File: config.mk
export PLATFORM = asap7
export DESIGN_NAME = pe_result_writer
export DESIGN_NICKNAME = d
export VERILOG_FILES = /design/src/rtl/prowess_mem_pkg.sv /design/src/rtl/pe_port_fifo.sv /design/src/rtl/pe_result_writer.sv
export SDC_FILE = /design/constraint.sdc
export NUM_CORES = 1
export LEC_CHECK = 0
export ABC_AREA = 1
export BUFFER_PORTS_ARGS = -buffer_cell BUFx2_ASAP7_75t_R
export CAP_MARGIN = 20
export CORE_MARGIN = 2
export CORE_UTILIZATION = 40
export CORNER = TC
export CTS_CLUSTER_SIZE = 40
export DETAILED_ROUTE_END_ITERATION = 6
export PLACE_DENSITY = 0.7
export RECOVER_POWER = 50
export SLEW_MARGIN = 30
export SYNTH_ARGS = -nofsm -noshare
export SYNTH_HDL_FRONTEND = slang
export SYNTH_HIERARCHICAL = 1
export SYNTH_MINIMUM_KEEP_SIZE = 0
export SYNTH_SLANG_ARGS = --single-unit
File: constraint.sdc
# times in ps, capacitances in fF
create_clock -name clk -period 510 [get_ports clk]
set_input_delay 51 -clock clk [delete_from_list [all_inputs] [get_ports clk]]
set_output_delay 51 -clock clk [all_outputs]
set_load 2 [all_outputs]
File: src/rtl/prowess_mem_pkg.sv
// Shared-memory geometry and the result-writer state encoding.
package prowess_mem_pkg;

   localparam int SHMEM_DEPTH = 2048;
   localparam int SHMEM_AW    = 11;

   typedef enum logic {
      IDLE = 1'b0,
      RUN  = 1'b1
   } writer_state_e;

endpackage

File: src/rtl/pe_port_fifo.sv
// Small synchronous FIFO buffering words from one PE edge port.
// Pointers carry one extra wrap bit so full and empty are distinguishable.
// Storage is not reset; clearing the pointers is enough to drop contents.
module pe_port_fifo #(
   parameter int DATA_WIDTH = 32,
   parameter int FIFO_DEPTH = 4
) (
   input  logic                  clk,
   input  logic                  rst_n,
   input  logic                  push,
   input  logic [DATA_WIDTH-1:0] wdata,
   input  logic                  pop,
   output logic                  full,
   output logic                  empty,
   output logic [DATA_WIDTH-1:0] rdata
);

   localparam int AW = $clog2(FIFO_DEPTH);

   logic [DATA_WIDTH-1:0] mem_q [FIFO_DEPTH];
   logic [AW:0]           wr_ptr_q, wr_ptr_d;
   logic [AW:0]           rd_ptr_q, rd_ptr_d;
   logic                  do_push, do_pop;

   assign full    = (wr_ptr_q[AW] != rd_ptr_q[AW]) && (wr_ptr_q[AW-1:0] == rd_ptr_q[AW-1:0]);
   assign empty   = (wr_ptr_q == rd_ptr_q);
   assign rdata   = mem_q[rd_ptr_q[AW-1:0]];
   assign do_push = push && !full;
   assign do_pop  = pop && !empty;

   // Next pointer values for this cycle's push and pop.
   always_comb begin
      wr_ptr_d = wr_ptr_q + {{AW{1'b0}}, do_push};
      rd_ptr_d = rd_ptr_q + {{AW{1'b0}}, do_pop};
   end

   // Word storage; written on an accepted push.
   always_ff @(posedge clk) begin
      if (do_push) begin
         mem_q[wr_ptr_q[AW-1:0]] <= wdata;
      end
   end

   // Pointer registers; reset empties the FIFO.
   always_ff @(posedge clk) begin
      if (!rst_n) begin
         wr_ptr_q <= '0;
         rd_ptr_q <= '0;
      end else begin
         wr_ptr_q <= wr_ptr_d;
         rd_ptr_q <= rd_ptr_d;
      end
   end

endmodule

File: src/rtl/pe_result_writer.sv
// Drains PE edge-port words into a shared-memory SRAM macro.
// Each port has its own FIFO; a round-robin arbiter grants one non-empty FIFO
// per RUN cycle and the granted word is written to base+written one cycle later.
// Optional: define PE_RESULT_WRITER_STALL_CNT_EN to add the stall_cnt output.
module pe_result_writer
   import prowess_mem_pkg::*;
#(
   parameter int DATA_WIDTH = 32,
   parameter int NPORT      = 5,
   parameter int ADDR_W     = SHMEM_AW,
   parameter int FIFO_DEPTH = 4
) (
   input  logic                        clk,
   input  logic                        rst_n,
   input  logic                        start,
   input  logic [ADDR_W-1:0]           base_addr,
   input  logic [ADDR_W:0]             word_count,
   input  logic [NPORT*DATA_WIDTH-1:0] port_data,
   input  logic [NPORT-1:0]            port_valid,
   output logic [NPORT-1:0]            port_ready,
   output logic                        mem_ceb,
   output logic                        mem_web,
   output logic [ADDR_W-1:0]           mem_a,
   output logic [DATA_WIDTH-1:0]       mem_d,
   output logic                        busy,
   output logic                        done,
   output logic                        err_zero
`ifdef PE_RESULT_WRITER_STALL_CNT_EN
   ,
   output logic [31:0]                 stall_cnt
`endif
);

   localparam int PW = (NPORT > 1) ? $clog2(NPORT) : 1;

   writer_state_e         state_q, state_d;
   logic [ADDR_W-1:0]     base_q, base_d;
   logic [ADDR_W:0]       count_q, count_d;
   logic [ADDR_W:0]       written_q, written_d;
   logic [PW-1:0]         rr_ptr_q, rr_ptr_d;
   logic                  mem_ceb_q, mem_ceb_d;
   logic                  mem_web_q, mem_web_d;
   logic [ADDR_W-1:0]     mem_a_q, mem_a_d;
   logic [DATA_WIDTH-1:0] mem_d_q, mem_d_d;
   logic                  done_q, done_d;
   logic                  err_zero_q, err_zero_d;

   logic [NPORT-1:0]      fifo_full, fifo_empty, fifo_push, fifo_pop;
   logic [DATA_WIDTH-1:0] fifo_rdata [NPORT];
   logic                  can_grant, grant_valid, start_ok;
   logic [PW-1:0]         grant_idx;
   logic [PW:0]           cand;

   assign can_grant = (state_q == RUN) && (written_q != count_q);
   assign start_ok  = (state_q == IDLE) && start && (word_count != '0);

   for (genvar gi = 0; gi < NPORT; gi++) begin : g_port
      // Ready depends on registered state only, so a full FIFO refuses even if popped this cycle.
      assign port_ready[gi] = (state_q == RUN) && !fifo_full[gi];
      assign fifo_push[gi]  = port_valid[gi] && port_ready[gi];
      assign fifo_pop[gi]   = grant_valid && (grant_idx == PW'(gi));

      pe_port_fifo #(
         .DATA_WIDTH (DATA_WIDTH),
         .FIFO_DEPTH (FIFO_DEPTH)
      ) u_fifo (
         .clk   (clk),
         .rst_n (rst_n),
         .push  (fifo_push[gi]),
         .wdata (port_data[gi*DATA_WIDTH +: DATA_WIDTH]),
         .pop   (fifo_pop[gi]),
         .full  (fifo_full[gi]),
         .empty (fifo_empty[gi]),
         .rdata (fifo_rdata[gi])
      );
   end

   // Round-robin: first non-empty FIFO at or after the pointer, wrapping at NPORT.
   always_comb begin
      grant_valid = 1'b0;
      grant_idx   = '0;
      cand        = '0;
      for (int k = 0; k < NPORT; k++) begin
         cand = {1'b0, rr_ptr_q} + (PW+1)'(k);
         if (cand >= (PW+1)'(NPORT)) begin
            cand = cand - (PW+1)'(NPORT);
         end
         if (can_grant && !grant_valid && !fifo_empty[cand[PW-1:0]]) begin
            grant_valid = 1'b1;
            grant_idx   = cand[PW-1:0];
         end
      end
   end

   // Control state, transfer bookkeeping and the registered SRAM write port.
   always_comb begin
      state_d    = state_q;
      base_d     = base_q;
      count_d    = count_q;
      written_d  = written_q;
      rr_ptr_d   = rr_ptr_q;
      mem_ceb_d  = 1'b1;
      mem_web_d  = 1'b1;
      mem_a_d    = mem_a_q;
      mem_d_d    = mem_d_q;
      done_d     = 1'b0;
      err_zero_d = err_zero_q;

      case (state_q)
         IDLE: begin
            if (start_ok) begin
               base_d     = base_addr;
               count_d    = word_count;
               written_d  = '0;
               err_zero_d = 1'b0;
               state_d    = RUN;
            end else if (start) begin
               err_zero_d = 1'b1;
            end
         end
         RUN: begin
            // The last write is on the SRAM pins this cycle; finish next.
            if (written_q == count_q) begin
               state_d = IDLE;
               done_d  = 1'b1;
            end
         end
         default: state_d = IDLE;
      endcase

      if (grant_valid) begin
         mem_ceb_d = 1'b0;
         mem_web_d = 1'b0;
         mem_a_d   = base_q + written_q[ADDR_W-1:0];
         mem_d_d   = fifo_rdata[grant_idx];
         written_d = written_q + (ADDR_W+1)'(1);
         rr_ptr_d  = (grant_idx == PW'(NPORT - 1)) ? '0 : grant_idx + PW'(1);
      end
   end

   // State registers with synchronous active-low reset.
   always_ff @(posedge clk) begin
      if (!rst_n) begin
         state_q    <= IDLE;
         base_q     <= '0;
         count_q    <= '0;
         written_q  <= '0;
         rr_ptr_q   <= '0;
         mem_ceb_q  <= 1'b1;
         mem_web_q  <= 1'b1;
         mem_a_q    <= '0;
         mem_d_q    <= '0;
         done_q     <= 1'b0;
         err_zero_q <= 1'b0;
      end else begin
         state_q    <= state_d;
         base_q     <= base_d;
         count_q    <= count_d;
         written_q  <= written_d;
         rr_ptr_q   <= rr_ptr_d;
         mem_ceb_q  <= mem_ceb_d;
         mem_web_q  <= mem_web_d;
         mem_a_q    <= mem_a_d;
         mem_d_q    <= mem_d_d;
         done_q     <= done_d;
         err_zero_q <= err_zero_d;
      end
   end

   assign mem_ceb  = mem_ceb_q;
   assign mem_web  = mem_web_q;
   assign mem_a    = mem_a_q;
   assign mem_d    = mem_d_q;
   assign busy     = (state_q == RUN);
   assign done     = done_q;
   assign err_zero = err_zero_q;

`ifdef PE_RESULT_WRITER_STALL_CNT_EN
   logic [31:0] stall_cnt_q, stall_cnt_d;

   // Saturating count of RUN cycles where data waits on a port but nothing is granted.
   always_comb begin
      stall_cnt_d = stall_cnt_q;
      if (start_ok) begin
         stall_cnt_d = '0;
      end else if ((state_q == RUN) && !grant_valid && (|port_valid) && (stall_cnt_q != '1)) begin
         stall_cnt_d = stall_cnt_q + 32'd1;
      end
   end

   // Stall counter register.
   always_ff @(posedge clk) begin
      if (!rst_n) begin
         stall_cnt_q <= '0;
      end else begin
         stall_cnt_q <= stall_cnt_d;
      end
   end

   assign stall_cnt = stall_cnt_q;
`endif

endmodule
==> results, run 1 <==
- The run finished with clean final reports.
- The clock network power share is roughly a fifth.
- The max-slew violation count is 0.
- The cell family with the largest share of critical-path delay is simple AND/OR/NAND/NOR gates.
- Input and output buffers added on the ports amount to 243.
- Net switching is 38.21% of the power.
- In this run the static leakage power is 602.7 nW.
- STA classifies the critical path endpoint as a register.
- Before antenna repair, the detailed router went through 7 iterations.
- The floorplan step defined a die boundary enclosing 1845 sq um.
- The slack of the worst reg-to-reg path is ~1.6 ps.
- Relative to the synthesized area, the layout overhead comes to 10.83%.
- For the worst setup path, the data required time is 594 ps.
- The number of nets handed over by synthesis was between 5k and 6k.
- The vertical die dimension is ~43 microns.
- The first global-routing pass estimated between 20,000 and 25,000 microns of wire.
- In the routed design, unresolved DRC markers number 0.
- The clock edge transition at the registers on the reported setup and hold paths is between 15 and 20 ps.
- The count of yosys warnings during synthesis is 37.
- TritonCTS built the clock tree.
- The routed wire length is 15,030 microns.
- The share of layout cells above drive strength 1 is 19.37%.
- The count of unique library cells instantiated by Yosys is 37.
- The net switching power of the design is 2.567 mW.
- The synthesized area per cell is 0.1199 sq um.
- Counting the buffers created by CTS gives between 40 and 50.
- The end of the worst register-to-register path is mem_d[10].
- The critical path start-end classification is reg2reg.
- Measured against its own limit, the worst slew margin works out to a little over a third.
- The H-tree was split into 2 levels.
- After Yosys synthesis, and, or, nand and nor cells account for a little under an eighth of the synthesized area.
- In the synthesized netlist, the number of instances is roughly 5k.
- Per report_power, the combinational group accounts for 42.4% of the total.
- Clock tree synthesis found a total of roughly 760 sinks.
- The transition at the pin with the smallest max-transition slack is 207.8 ps.
- The CTS root buffer is BUFx8_ASAP7_75t_R.
- Pin placement for this block handled ~240 I/O pins.
- The most frequent standard cell in the layout excluding fill and tap cells is OAI21x1_ASAP7_75t_R.
- In this run the standard cell core region covers around 1500 sq um.
- The largest stage delay on the critical path is between 70 and 80 ps.
- The ratio of total power to cell area is about 10000 nW/um^2.
- The sequential share of power is a little under two fifths.
- The post-route antenna net violation count is 0.
- Setup violations remaining at the end of the flow were counted as 0.
- The number of global-route vias before repair came to approximately 39k.
- In the routed layout, each cell is associated on average with a via count of around 7.4.
- The number of max-cap violations is 0.
- The worst reg2reg path startpoint is rr_ptr_q[0].
- The later-pin clock latency in the skew report is around 100 ps.
- For this run the aggregate overflow at the end of global routing stands at 0.
- The net count of the finished layout is between 5k and 6k.
- The slowest library cell on the worst path is DFFHQNx2_ASAP7_75t_R.
- 0 antenna diodes ended up in the layout.
- For hold timing, the worst endpoint is g_port[2].u_fifo/mem_q[1][2].
- The post-placement worst setup slack is -7.479 ps.
- At the end of routability-driven placement, the weighted congestion stood at around 0.59.
- The startpoint identified for the worst hold timing path is port_data[66].
- The number of buffer and inverter instances along the worst setup path is 4.
- The starting density of the core is slightly above 40%.
- The arithmetic-cell share of the synthesized area counting full adders, half adders and majority gates is 0.1346%.
- The critical path goes through BUFx6f -> BUFx3 -> NAND3x1 -> INVx1 -> NOR2x1 -> OAI21x1 -> AOI21x1 -> NOR3x1 -> NOR2x1 -> NAND3x1 -> NAND2x1 -> BUFx6f -> OAI21x1 -> AOI21x1 -> OAI21x1 -> AOI21x1.
- The number of hold-slack violations in the final timing report came to 0.
- The worst clock skew is 12.29 ps.
- In this run, synthesis produced a sequential element count of ~760.
- In the layout the commonest cells are 1,250 x OAI21x1_ASAP7_75t_R, 940 x INVx1_ASAP7_75t_R, 743 x DFFHQNx1_ASAP7_75t_R.
- After synthesis the cells add up to a little over 600 sq um.
- Across all setup checks in the final design, the least slack found is roughly 1.6 ps.
- The internal portion of the total power is 4.151 mW.
- The tightest min-delay check is of the in2reg type.
- The worst setup path is launched from a register.
- The floorplan step set the die width to between 40 and 50 microns.
- Derived from the worst setup path, the maximum achievable clock frequency is between 1.5 and 2 GHz.
- The share of the synthesized area in compound gates (AO/OA/AOI/OAI) is 38.63%.
- After layout, the minimum clock period comes to 508.4 ps.
- The number of cells traversed by the worst register-to-register path is 16.
- The most critical setup path has its startpoint at rr_ptr_q[0].
- The critical-path maximum fanout is 64.
- The overall power is approximately 6.7 mW.
- Setup repair after global routing could not meet its margin everywhere.
- Entering global routing, the biggest net connects between 80 and 90 pins.
- After synthesis, flip-flops and latches occupy 36.28% of the total area.
- The number of vias after detailed routing is between 40k and 50k.
- The maximum resistive drop on vdd is roughly 8.9 mV.
- The final critical path takes up around 100% of the cycle.
- Along the worst hold path, the cell count comes to 4.
- The maximum buffer depth of the clock tree is 3.
- The xor/xnor cell area share of the yosys netlist is under 10%.
- The global-route usage over all layers is 9.453%.
- Data arrives at the worst endpoint at 592 ps.
- The placement row count is roughly 140.
- After synthesis, the largest family of logic cells by area is compound AO/OA/AOI/OAI gates.
- The initial DRC count is about 650.
- Detailed placement finished with a half-perimeter wire length of a little over 10,000 microns.
- The detailed-route wire length per cell is between 2 and 3 microns.
[logic make-up (layout without fill, tap and decap cells)]
group,after synthesis,after routing
xor gates and xnor gates,43,43
AOI/OAI and AO/OA,2189,2189
DFF,755,755
adders and majority gates,4,4
and+or+nand+nor,724,724
buffers and inverters,1344,1844
[worst reg2reg max path: cells and delay by family (launching register included)]
kind,cells,stage delay (ps)
DFF,1,77
and+or+nand+nor,6,137
AOI/OAI and AO/OA,6,142
buffers and inverters,4,136
[flip-flops by register name (all words and copies together) (netlist names), 11 cells and up]
name                    cells
g_port.u_fifo/wr_ptr_q     15
written_q                  12
mem_a                      11
base_q                     11
g_port.u_fifo/rd_ptr_q     15
g_port.u_fifo/mem_q       640
mem_d                      32
count_q                    12
[power groups by stage]
stage / combinational, mW / sequential (mW) / clock (mW)
finish: 2.85 / 2.47 / 1.40
CTS: 2.78 / 2.48 / 1.41
detailed placement: 2.72 / 2.54 / 0
global route: 2.98 / 2.49 / 1.46
floorplan: 2.33 / 2.51 / 0
global placement: 2.70 / 2.53 / 0
[cell type report]
cell class / instances / area [sq um]
repair buffers: 800 / 65.03
flip-flops and latches: 755 / 220.3
multi-input cells: 2960 / 314.4
clock buffers: 68 / 17.92
well taps: 358 / 10.44
fillers: 7376 / 828.6
clock inverters: 11 / 1.735
inverters: 965 / 42.70
[through the flow]
step	utilization, %	setup TNS, ps	area [sq um]	hold WS, ps	cells
2_1_floorplan	-	-179.4	607.2	51.87	5059
3_3_place_gp	41.28	-1.493	619.7	55.10	5430
3_5_place_dp	41.28	-24.98	619.7	55.23	5430
4_1_cts	44.45	0	667.2	0.08564	5882
5_1_grt	44.80	-56.69	672.5	1.965	5917
6_report	44.80	0	672.5	7.124	5917
[per-layer routing]
layer / vias to the layer above / track usage [%] / wire length (microns)
M7: - / 0 / 0
M6: 0 / 0 / 0
M5: 0 / 1.987 / 456
M4: 276 / 1.824 / 1271
M3: 2151 / 20.01 / 7590
M2: 24001 / 21.84 / 5714
M1: 17133 / - / -
[synthesized netlist by cell type, drive strengths merged]
cell type / number / share of area, %
XNOR2: 14 / 0.37
AND2: 44 / 0.63
OAI21: 1250 / 24
OR3: 21 / 0.30
AO21: 703 / 10
OA21: 37 / 0.62
FA: 4 / 0.13
AND3: 28 / 0.40
NAND3: 84 / 2.2
AOI21: 186 / 3.6
OR2: 7 / 0.10
NOR2: 100 / 1.5
AOI221: 1 / 0.034
AO32: 1 / 0.019
NOR3: 6 / 0.18
OA211: 9 / 0.17
XOR2: 29 / 0.78
NAND2: 430 / 6.3
DFFHQN: 755 / 36
INV: 965 / 7.0
AND5: 2 / 0.038
BUF: 379 / 5.2
OAI22: 1 / 0.024
AND4: 2 / 0.034
AO22: 1 / 0.022
[how the worst max path moves through the flow]
stage	end	cells after the start
after CTS	g_port[4].u_fifo/rd_ptr_q[2]	20
final	mem_d[10]	16
after global placement	g_port[0].u_fifo/rd_ptr_q[1]	17
after floorplan	g_port[0].u_fifo/rd_ptr_q[2]	23
after detailed placement	g_port[0].u_fifo/rd_ptr_q[1]	16
after global routing	g_port[0].u_fifo/rd_ptr_q[2]	20
[what timing repair did]
action                                  CTS  global route
hold buffers                            359             2
endpoints found under the hold margin   663             9
pin swaps                                 6            36
gates resized for setup                  11            25
endpoints found under the setup margin    7            54
setup buffers                            14            29
Power figures use the tool's default switching activity.
==> run 2: changes to the inputs <==
Clock period 510 ps to 455 ps, I/O delays scaled along.
==> run 2 against run 1 <==
Against the previous run: the flow now finishes with violations (negative setup slack); setup slack lost 33 ps; die area is the same; first-iteration DRC count grew 6.1%; sequential power grew 12%; register-to-register slack got worse by 33 ps; critical path type unchanged.
==> results, run 2 (synthesis results as in run 1) <==
- The max-slew violation count is 0 (unchanged).
- The number of H-tree levels is 2 (unchanged).
- The post-route antenna net violation count is 0 (unchanged).
- The clock edge transition at the registers on the reported setup and hold paths is 20 ps (+4 ps).
- The required time reported for the critical path endpoint is 546 ps (-48 ps).
- The final reports fail on negative setup slack.
- The number of max-cap violations is 0 (unchanged).
- The library cells used most frequently in the layout, excluding fill and tap cells, are 1,250 x OAI21x1_ASAP7_75t_R, 936 x INVx1_ASAP7_75t_R, 744 x DFFHQNx1_ASAP7_75t_R.
- The share of the cycle needed by the critical path after routing is 106.8% (+7.1 points).
- The largest stage delay on the critical path is 58 ps (-19 ps).
- The critical path startpoint category is a register.
- The ratio of total power to cell area is 11,280 nW/um^2 (+13%).
- The pin count of the biggest net entering global routing is 67 (-22%).
- Setup repair after global routing could not meet its margin everywhere.
- The overall power is 7.776 mW (+16%).
- The die outline width is 42.95 microns (unchanged).
- The core area was 1501 sq um (unchanged).
- The final critical delay including setup and external delays was 485.9 ps (-22.46 ps).
- The final RePlAce weighted congestion was 0.5822 (-2.0%).
- The starting density of the core is 40.42% (unchanged).
- The total area of multi-input combinational cells was 317.1 sq um (+0.86%).
- The maximum clock frequency is 2.058 GHz (+4.6%).
- The die area is 1845 sq um (unchanged).
- The post-placement worst setup slack was -42.11 ps (-34.63 ps).
- The critical-path maximum fanout came to 6 (-91%).
- The number of buffer and inverter instances along the worst setup path is 5 (+1).
- The library cell used most frequently in the layout, excluding fill and tap cells, is OAI21x1_ASAP7_75t_R.
- The flip-flop count of the largest register after layout is 640 (unchanged).
- The number of vias after detailed routing is 44.48k (+2.1%).
- The placement row count is 143 (unchanged).
- Compared with the post-synthesis result, the final layout area differs by 13.62%.
- In this design, the largest share of critical-path delay is due to simple AND/OR/NAND/NOR gates.
- The critical path start-end classification is reg2reg.
- The worst hold slack after final layout was 9.723 ps (+2.599 ps).
- The total of fill cells in the finished design is 7,348 (-0.38%).
- The flow ran to the end, but the final reports show violations.
- The type of the most critical hold path is in2reg.
- The detailed-route wire length per cell is 2.522 microns (-0.74%).
- The later-pin clock latency in the skew report is 104 ps (about the same).
- The total number of nets in the final design is 5,873 (+2.7%).
- The slowest library cell on the worst path is DFFHQNx1_ASAP7_75t_R.
- The sequential cell area is 220.3 sq um (about the same).
- The detailed-placement wirelength estimate was 10,590 microns (+2.1%).
- The number of setup violations in the final report came to 49 (+49).
- The number of global-route vias before repair is 39.46k (+1.7%).
- The total leakage power was 631.7 nW (+4.8%).
- The data arrival at the endpoint of the critical path is 577 ps (-15 ps).
- The wire length of the first global-routing pass is 22,700 microns (+1.7%).
- The number of buffer cells added on primary ports is 243 (unchanged).
- The count of clock tree sinks was 755 (unchanged).
- The CTS root buffer is BUFx8_ASAP7_75t_R.
- The total congestion overflow is 0 (unchanged).
- Traced cell by cell, the critical path runs through BUFx2 -> XOR2x2 -> NOR2x1 -> NAND2x1 -> NOR2x1 -> AOI21x1 -> BUFx3 -> NAND3x1 -> AOI21x1 -> NOR2x1 -> NAND2x1 -> NOR2x2 -> INVx3 -> AND3x1 -> INVx2 -> AOI21x1 -> NAND3x1 -> BUFx3 -> OAI21x1 -> NOR2x1.
- The antenna diode count came to 0 (unchanged).
- The global-route usage over all layers is 9.634% (+0.18 points).
- The worst relative slew slack was 27.22% (-7.8 points).
- The maximum buffer depth of the clock tree was 3 (unchanged).
- The number of buffers created by CTS is 43 (-2.3%).
- The worst path setup slack after routing came to -30.92 ps (-32.54 ps).
- The vertical die dimension is 42.95 microns (unchanged).
- The maximum resistive drop on vdd is 7.893 mV (-12%).
- The routed wire length was 15,300 microns (+1.8%).
- The total I/O pin count is 244 (unchanged).
- The share of layout cells above drive strength 1 is 22.15% (+2.8 points).
- The initial DRC count is 693 (+6.1%).
- The transition at the pin with the smallest max-transition slack is 232.9 ps (+25.10 ps).
- The via density per instance came to 7.330 (-0.43%).
- The worst setup path is captured at a register.
- The number of hold-slack violations in the final timing report is 0 (unchanged).
- In this design, the critical path's most frequently occurring cell is NOR2x1_ASAP7_75t_R.
- The worst clock skew came to 11.31 ps (-0.9792 ps).
- The iteration count of the initial detailed-routing pass was 4 (-3).
- The TritonCTS clock tree is done.
- The final routed DRC violation total is 0 (unchanged).
[run 2: cell types whose count changed in the layout (fill, tap and decap cells not counted), moves of 5 or more]
cell,delta
BUFx3_ASAP7_75t_R,+89
BUFx2_ASAP7_75t_R,+52
BUFx12f_ASAP7_75t_R,+15
NOR2x1_ASAP7_75t_R,-13
NOR2x2_ASAP7_75t_R,+13
NAND3x1_ASAP7_75t_R,-11
NAND3x2_ASAP7_75t_R,+11
NAND2x1_ASAP7_75t_R,-9
NAND2x2_ASAP7_75t_R,+9
BUFx10_ASAP7_75t_R,-5
BUFx16f_ASAP7_75t_R,+5
BUFx6f_ASAP7_75t_R,-5
[run 2: cell type report]
class                      count  area share, %
clock buffer                  68          2.417
multi-input combinational   2960          45.99
tap                          358          1.514
clock inverter                 9         0.1861
timing repair buffer         953          11.74
inverter                     965          6.202
sequential                   755          31.96
[run 2: routing by layer]
layer	vias to the layer above	GRT usage, %	wire [microns]
M1	17427	-	-
M2	24427	22.15	5697
M3	2351	20.33	7672
M4	272	2.177	1475
M5	2	1.909	452
M6	0	0	4
M7	-	0	0
[run 2: tightest hold or removal path: stages]
cell	delay, ps
BUFx2_ASAP7_75t_R	15
BUFx2_ASAP7_75t_R	17
BUFx2_ASAP7_75t_R	17
INVx1_ASAP7_75t_R	22
OAI21x1_ASAP7_75t_R	13
[run 2: stage by stage]
| stage | area [sq um] | setup TNS, ps | cells | util [%] |
|---|---|---|---|---|
| 3_5_place_dp | 630.3 | -1328 | 5550 | 41.99 |
| 6_report | 689.5 | -855.1 | 6068 | 45.93 |
| 4_1_cts | 685.5 | -813.2 | 6056 | 45.66 |
| 2_1_floorplan | 608.4 | -1355 | 5059 | - |
| 5_1_grt | 689.5 | -1725 | 6068 | 45.93 |
| 3_3_place_gp | 630.3 | -1138 | 5550 | 41.99 |
[run 2: power by group]
group	internal [mW]	total (mW)	switching [mW]
logic	1.46	3.52	2.07
clock network	0.766	1.48	0.715
registers	2.58	2.77	0.190
total	4.80	7.78	2.97
[run 2: final timing paths]
check / from / endpoint / slack (ps) / depth (start not counted)
setup / recovery: written_q[0] / g_port[1].u_fifo/rd_ptr_q[2] / -31 / 20
hold / removal: port_data[0] / g_port[0].u_fifo/mem_q[1][0] / 10 / 5
setup reg to reg: written_q[0] / g_port[1].u_fifo/rd_ptr_q[2] / -31 / 20
hold reg to reg: g_port[1].u_fifo/mem_q[2][18] / g_port[1].u_fifo/mem_q[2][18] / 61 / 3
[run 2: what timing repair did]
item | CTS | global route
resized for setup | 99 | 43
setup endpoints to repair | 55 | 67
gates cloned | 6 | 4
pin swaps | 39 | 49
setup buffers | 17 | 7
hold endpoints to repair | 664 | 0
hold buffers | 407 | 0
==> run 3: changes to the inputs <==
Settings changed: PLACE_DENSITY 0.7 to default.
==> run 3 against run 2 <==
Against the previous run: setup slack lost 9.1 ps; the run still ends with negative setup slack unresolved; combinational power grew 3%; fmax shrank 1.8%; register-to-register slack lost 9 ps; largest power group unchanged; critical path type unchanged; flip-flop and latch count is the same; critical path depth shrank 1; non-clock buffer count grew 74; cell count grew 1.2%; routed wire length grew 4.0%; critical endpoint is now g_port[4].u_fifo/rd_ptr_q[2].
==> results, run 3 (synthesis results as in run 1) <==
- The share of layout cells above drive strength 1 was 23.06% (+0.91 points).
- The number of buffers created by CTS was 44 (+2.3%).
- The post-route antenna net violation count is 0 (unchanged).
- Setup repair after global routing could not meet its margin everywhere.
- The number of setup violations in the final report is 54 (+10%).
- The global-route usage over all layers is 9.983% (+0.35 points).
- The final routed DRC violation total was 0 (unchanged).
- The antenna diode count is 0 (unchanged).
- The detailed-placement wirelength estimate is 10,650 microns (+0.60%).
- The required time reported for the critical path endpoint came to 540 ps (-6 ps).
- The overall power came to 7.920 mW (+1.9%).
- The worst setup path is captured at a register.
- The later-pin clock latency in the skew report came to 107 ps (+3 ps).
- The critical path startpoint is g_port[0].u_fifo/rd_ptr_q[0].
- The path with the worst hold slack has its endpoint at g_port[1].u_fifo/mem_q[2][7].
- The max-slew violation count is 0 (unchanged).
- The ratio of total power to cell area is 11,390 nW/um^2 (+0.95%).
- The non-filler instance count after layout is 6,142 (+1.2%).
- The number of global-route vias before repair is 39.79k (+0.82%).
- The count of clock tree sinks came to 755 (unchanged).
- The maximum clock frequency was 2.020 GHz (-1.8%).
- The worst clock skew is 13.23 ps (+1.917 ps).
- The final critical delay including setup and external delays is 495.1 ps (+9.141 ps).
- The clock edge transition at the registers on the reported setup and hold paths is 18 ps (-3 ps).
- The final reports fail on negative setup slack.
- The final RePlAce weighted congestion was 0.5724 (-1.7%).
- In this run the critical register-to-register path is launched from g_port[0].u_fifo/rd_ptr_q[0].
- The total I/O pin count was 244 (unchanged).
- In this run the critical register-to-register path is captured at g_port[4].u_fifo/rd_ptr_q[2].
- The sequential cell area is 220.3 sq um (about the same).
- The maximum buffer depth of the clock tree came to 3 (unchanged).
- The iteration count of the initial detailed-routing pass is 4 (unchanged).
- The maximum resistive drop on vdd is 7.463 mV (-5.5%).
- The die area is 1845 sq um (unchanged).
- The slack of the worst reg-to-reg path came to -40 ps (-9 ps).
- The wire length of the first global-routing pass was 23,380 microns (+3.0%).
- The critical-path maximum fanout is 6 (unchanged).
- The placement row count is 143 (unchanged).
- The hold-critical path depth came to 5 (unchanged).
- The CTS root buffer is BUFx8_ASAP7_75t_R.
- The number of buffer cells added on primary ports is 243 (unchanged).
- The TritonCTS clock tree is done.
- The die outline width is 42.95 microns (unchanged).
- The number of max-cap violations is 0 (unchanged).
- The number of cells traversed by the worst register-to-register path is 19 (-5.0%).
- The pin count of the biggest net entering global routing is 67 (unchanged).
- The via density per instance is 7.295 (-0.48%).
- The total of fill cells in the finished design is 7,709 (+4.9%).
- The starting density of the core is 40.42% (unchanged).
- The hold path startpoint is port_data[39].
- The total area of multi-input combinational cells came to 316.4 sq um (-0.20%).
- The data arrival at the endpoint of the critical path is 580 ps (+3 ps).
- The total leakage power came to 640.5 nW (+1.4%).
- The number of H-tree levels came to 2 (unchanged).
- The min-delay analysis places its worst path in the category in2reg.
- The total congestion overflow is 0 (unchanged).
- The library cell used most frequently in the layout, excluding fill and tap cells, is OAI21x1_ASAP7_75t_R.
- The critical path start-end classification is reg2reg.
- The vertical die dimension came to 42.95 microns (unchanged).
- The number of vias after detailed routing was 44.81k (+0.74%).
- The run finished, with violations left.
- The worst relative slew slack is 34.63% (+7.4 points).
- The number of hold-slack violations in the final timing report is 0 (unchanged).
- The share of the cycle needed by the critical path after routing was 108.8% (+2.0 points).
- The total number of nets in the final design is 5,948 (+1.3%).
- The core area was 1501 sq um (unchanged).
- STA classifies the critical path startpoint as a register.
- The worst path setup slack after routing is -40.06 ps (-9.141 ps).
- The top cell types in the final layout, fill and taps aside, are 1,250 x OAI21x1_ASAP7_75t_R, 938 x INVx1_ASAP7_75t_R, 745 x DFFHQNx1_ASAP7_75t_R.
- The initial DRC count was 575 (-17%).
- The detailed-route wire length per cell was 2.590 microns (+2.7%).
- The instance count after placement with tap cells included came to 5,555 (+0.090%).
- Relative to the synthesized area, the layout overhead comes to 14.64%.
- The routed wire length is 15,910 microns (+4.0%).
- The transition at the pin with the smallest max-transition slack is 209.2 ps (-23.73 ps).
- The flip-flop count of the largest register after layout came to 640 (unchanged).
-- run 3: cell types whose count changed in the layout (fill, tap and decap cells not counted), moves of 3 or more --
cell | before | now
BUFx2_ASAP7_75t_R | 665 | 728
NAND2x1_ASAP7_75t_R | 407 | 389
NAND2x2_ASAP7_75t_R | 23 | 41
BUFx6f_ASAP7_75t_R | 39 | 51
NOR2x1_ASAP7_75t_R | 81 | 93
NOR2x2_ASAP7_75t_R | 19 | 7
BUFx12f_ASAP7_75t_R | 15 | 23
NAND3x1_ASAP7_75t_R | 72 | 79
NAND3x2_ASAP7_75t_R | 12 | 5
BUFx3_ASAP7_75t_R | 230 | 224
BUFx16f_ASAP7_75t_R | 47 | 44
BUFx4_ASAP7_75t_R | 0 | 3
BUFx8_ASAP7_75t_R | 9 | 6
-- run 3: worst max path at each step --
stage | end | depth (start not counted)
floorplan | g_port[0].u_fifo/rd_ptr_q[2] | 23
global placement | g_port[0].u_fifo/rd_ptr_q[1] | 20
detailed placement | g_port[0].u_fifo/rd_ptr_q[1] | 20
CTS | g_port[4].u_fifo/rd_ptr_q[2] | 20
global route | g_port[1].u_fifo/rd_ptr_q[1] | 20
finish | g_port[4].u_fifo/rd_ptr_q[2] | 19
-- run 3: layout make-up --
type,count,share of cell area [%]
Inverter,965,6.143
Clock buffer,71,2.475
Sequential cell,755,31.67
Timing Repair Buffer,1027,12.60
Multi-Input combinational cell,2960,45.49
Tap cell,358,1.501
Clock inverter,6,0.1216
-- run 3: what timing repair did --
item,in CTS,in global routing
setup buffers,11,20
hold endpoints to repair,665,0
endpoints found under the setup margin,58,73
gates cloned,6,8
pin swaps,29,30
resized for setup,86,59
hold buffers,466,0
-- run 3: stage by stage --
step | instance area (sq um) | setup TNS [ps] | utilization (%) | setup slack, ps | hold WS [ps]
final | 695.6 | -1257 | 46.34 | -40.06 | 7.363
after global routing | 695.6 | -2326 | 46.34 | -55.97 | 0.8822
after CTS | 689.9 | -1017 | 45.95 | -35.08 | 0.1115
after detailed placement | 631.8 | -1456 | 42.09 | -42.38 | 55.72
after global placement | 631.8 | -1399 | 42.09 | -42.74 | 55.72
after floorplan | 608.4 | -1355 | - | -92.48 | 46.37
-- run 3: per-layer routing --
metal / wire [microns] / part of all wire, % / GRT usage, % / vias up
M6: 0 / 0 / 0 / 0
M2: 6395 / 40 / 23.99 / 24879
M3: 7801 / 49 / 20.56 / 2115
M1: - / - / - / 17581
M5: 356 / 2.2 / 1.667 / 0
M7: 0 / 0 / 0 / -
M4: 1355 / 8.5 / 2.097 / 231
-- run 3: where the power goes --
part           switching (mW)  internal [mW]
clock network           0.724          0.786
logic                    2.11           1.54
registers               0.183           2.58
-- run 3: critical path: stages, from the launching register on --
cell and delay [ps]:
DFFHQNx2_ASAP7_75t_R 62, XOR2x2_ASAP7_75t_R 37, NOR2x1_ASAP7_75t_R 15, AND2x4_ASAP7_75t_R 28, NAND2x1_ASAP7_75t_R 20, OAI21x1_ASAP7_75t_R 12
OR3x1_ASAP7_75t_R 32, AOI21x1_ASAP7_75t_R 28, NOR3x2_ASAP7_75t_R 28, BUFx6f_ASAP7_75t_R 25, NAND3x2_ASAP7_75t_R 19, INVx3_ASAP7_75t_R 13
NOR2x2_ASAP7_75t_R 18, NAND2x1_ASAP7_75t_R 16, NOR2x1_ASAP7_75t_R 20, INVx2_ASAP7_75t_R 14, AOI21x1_ASAP7_75t_R 22, NAND3x1_ASAP7_75t_R 19
AND2x2_ASAP7_75t_R 27, NOR2x1_ASAP7_75t_R 10
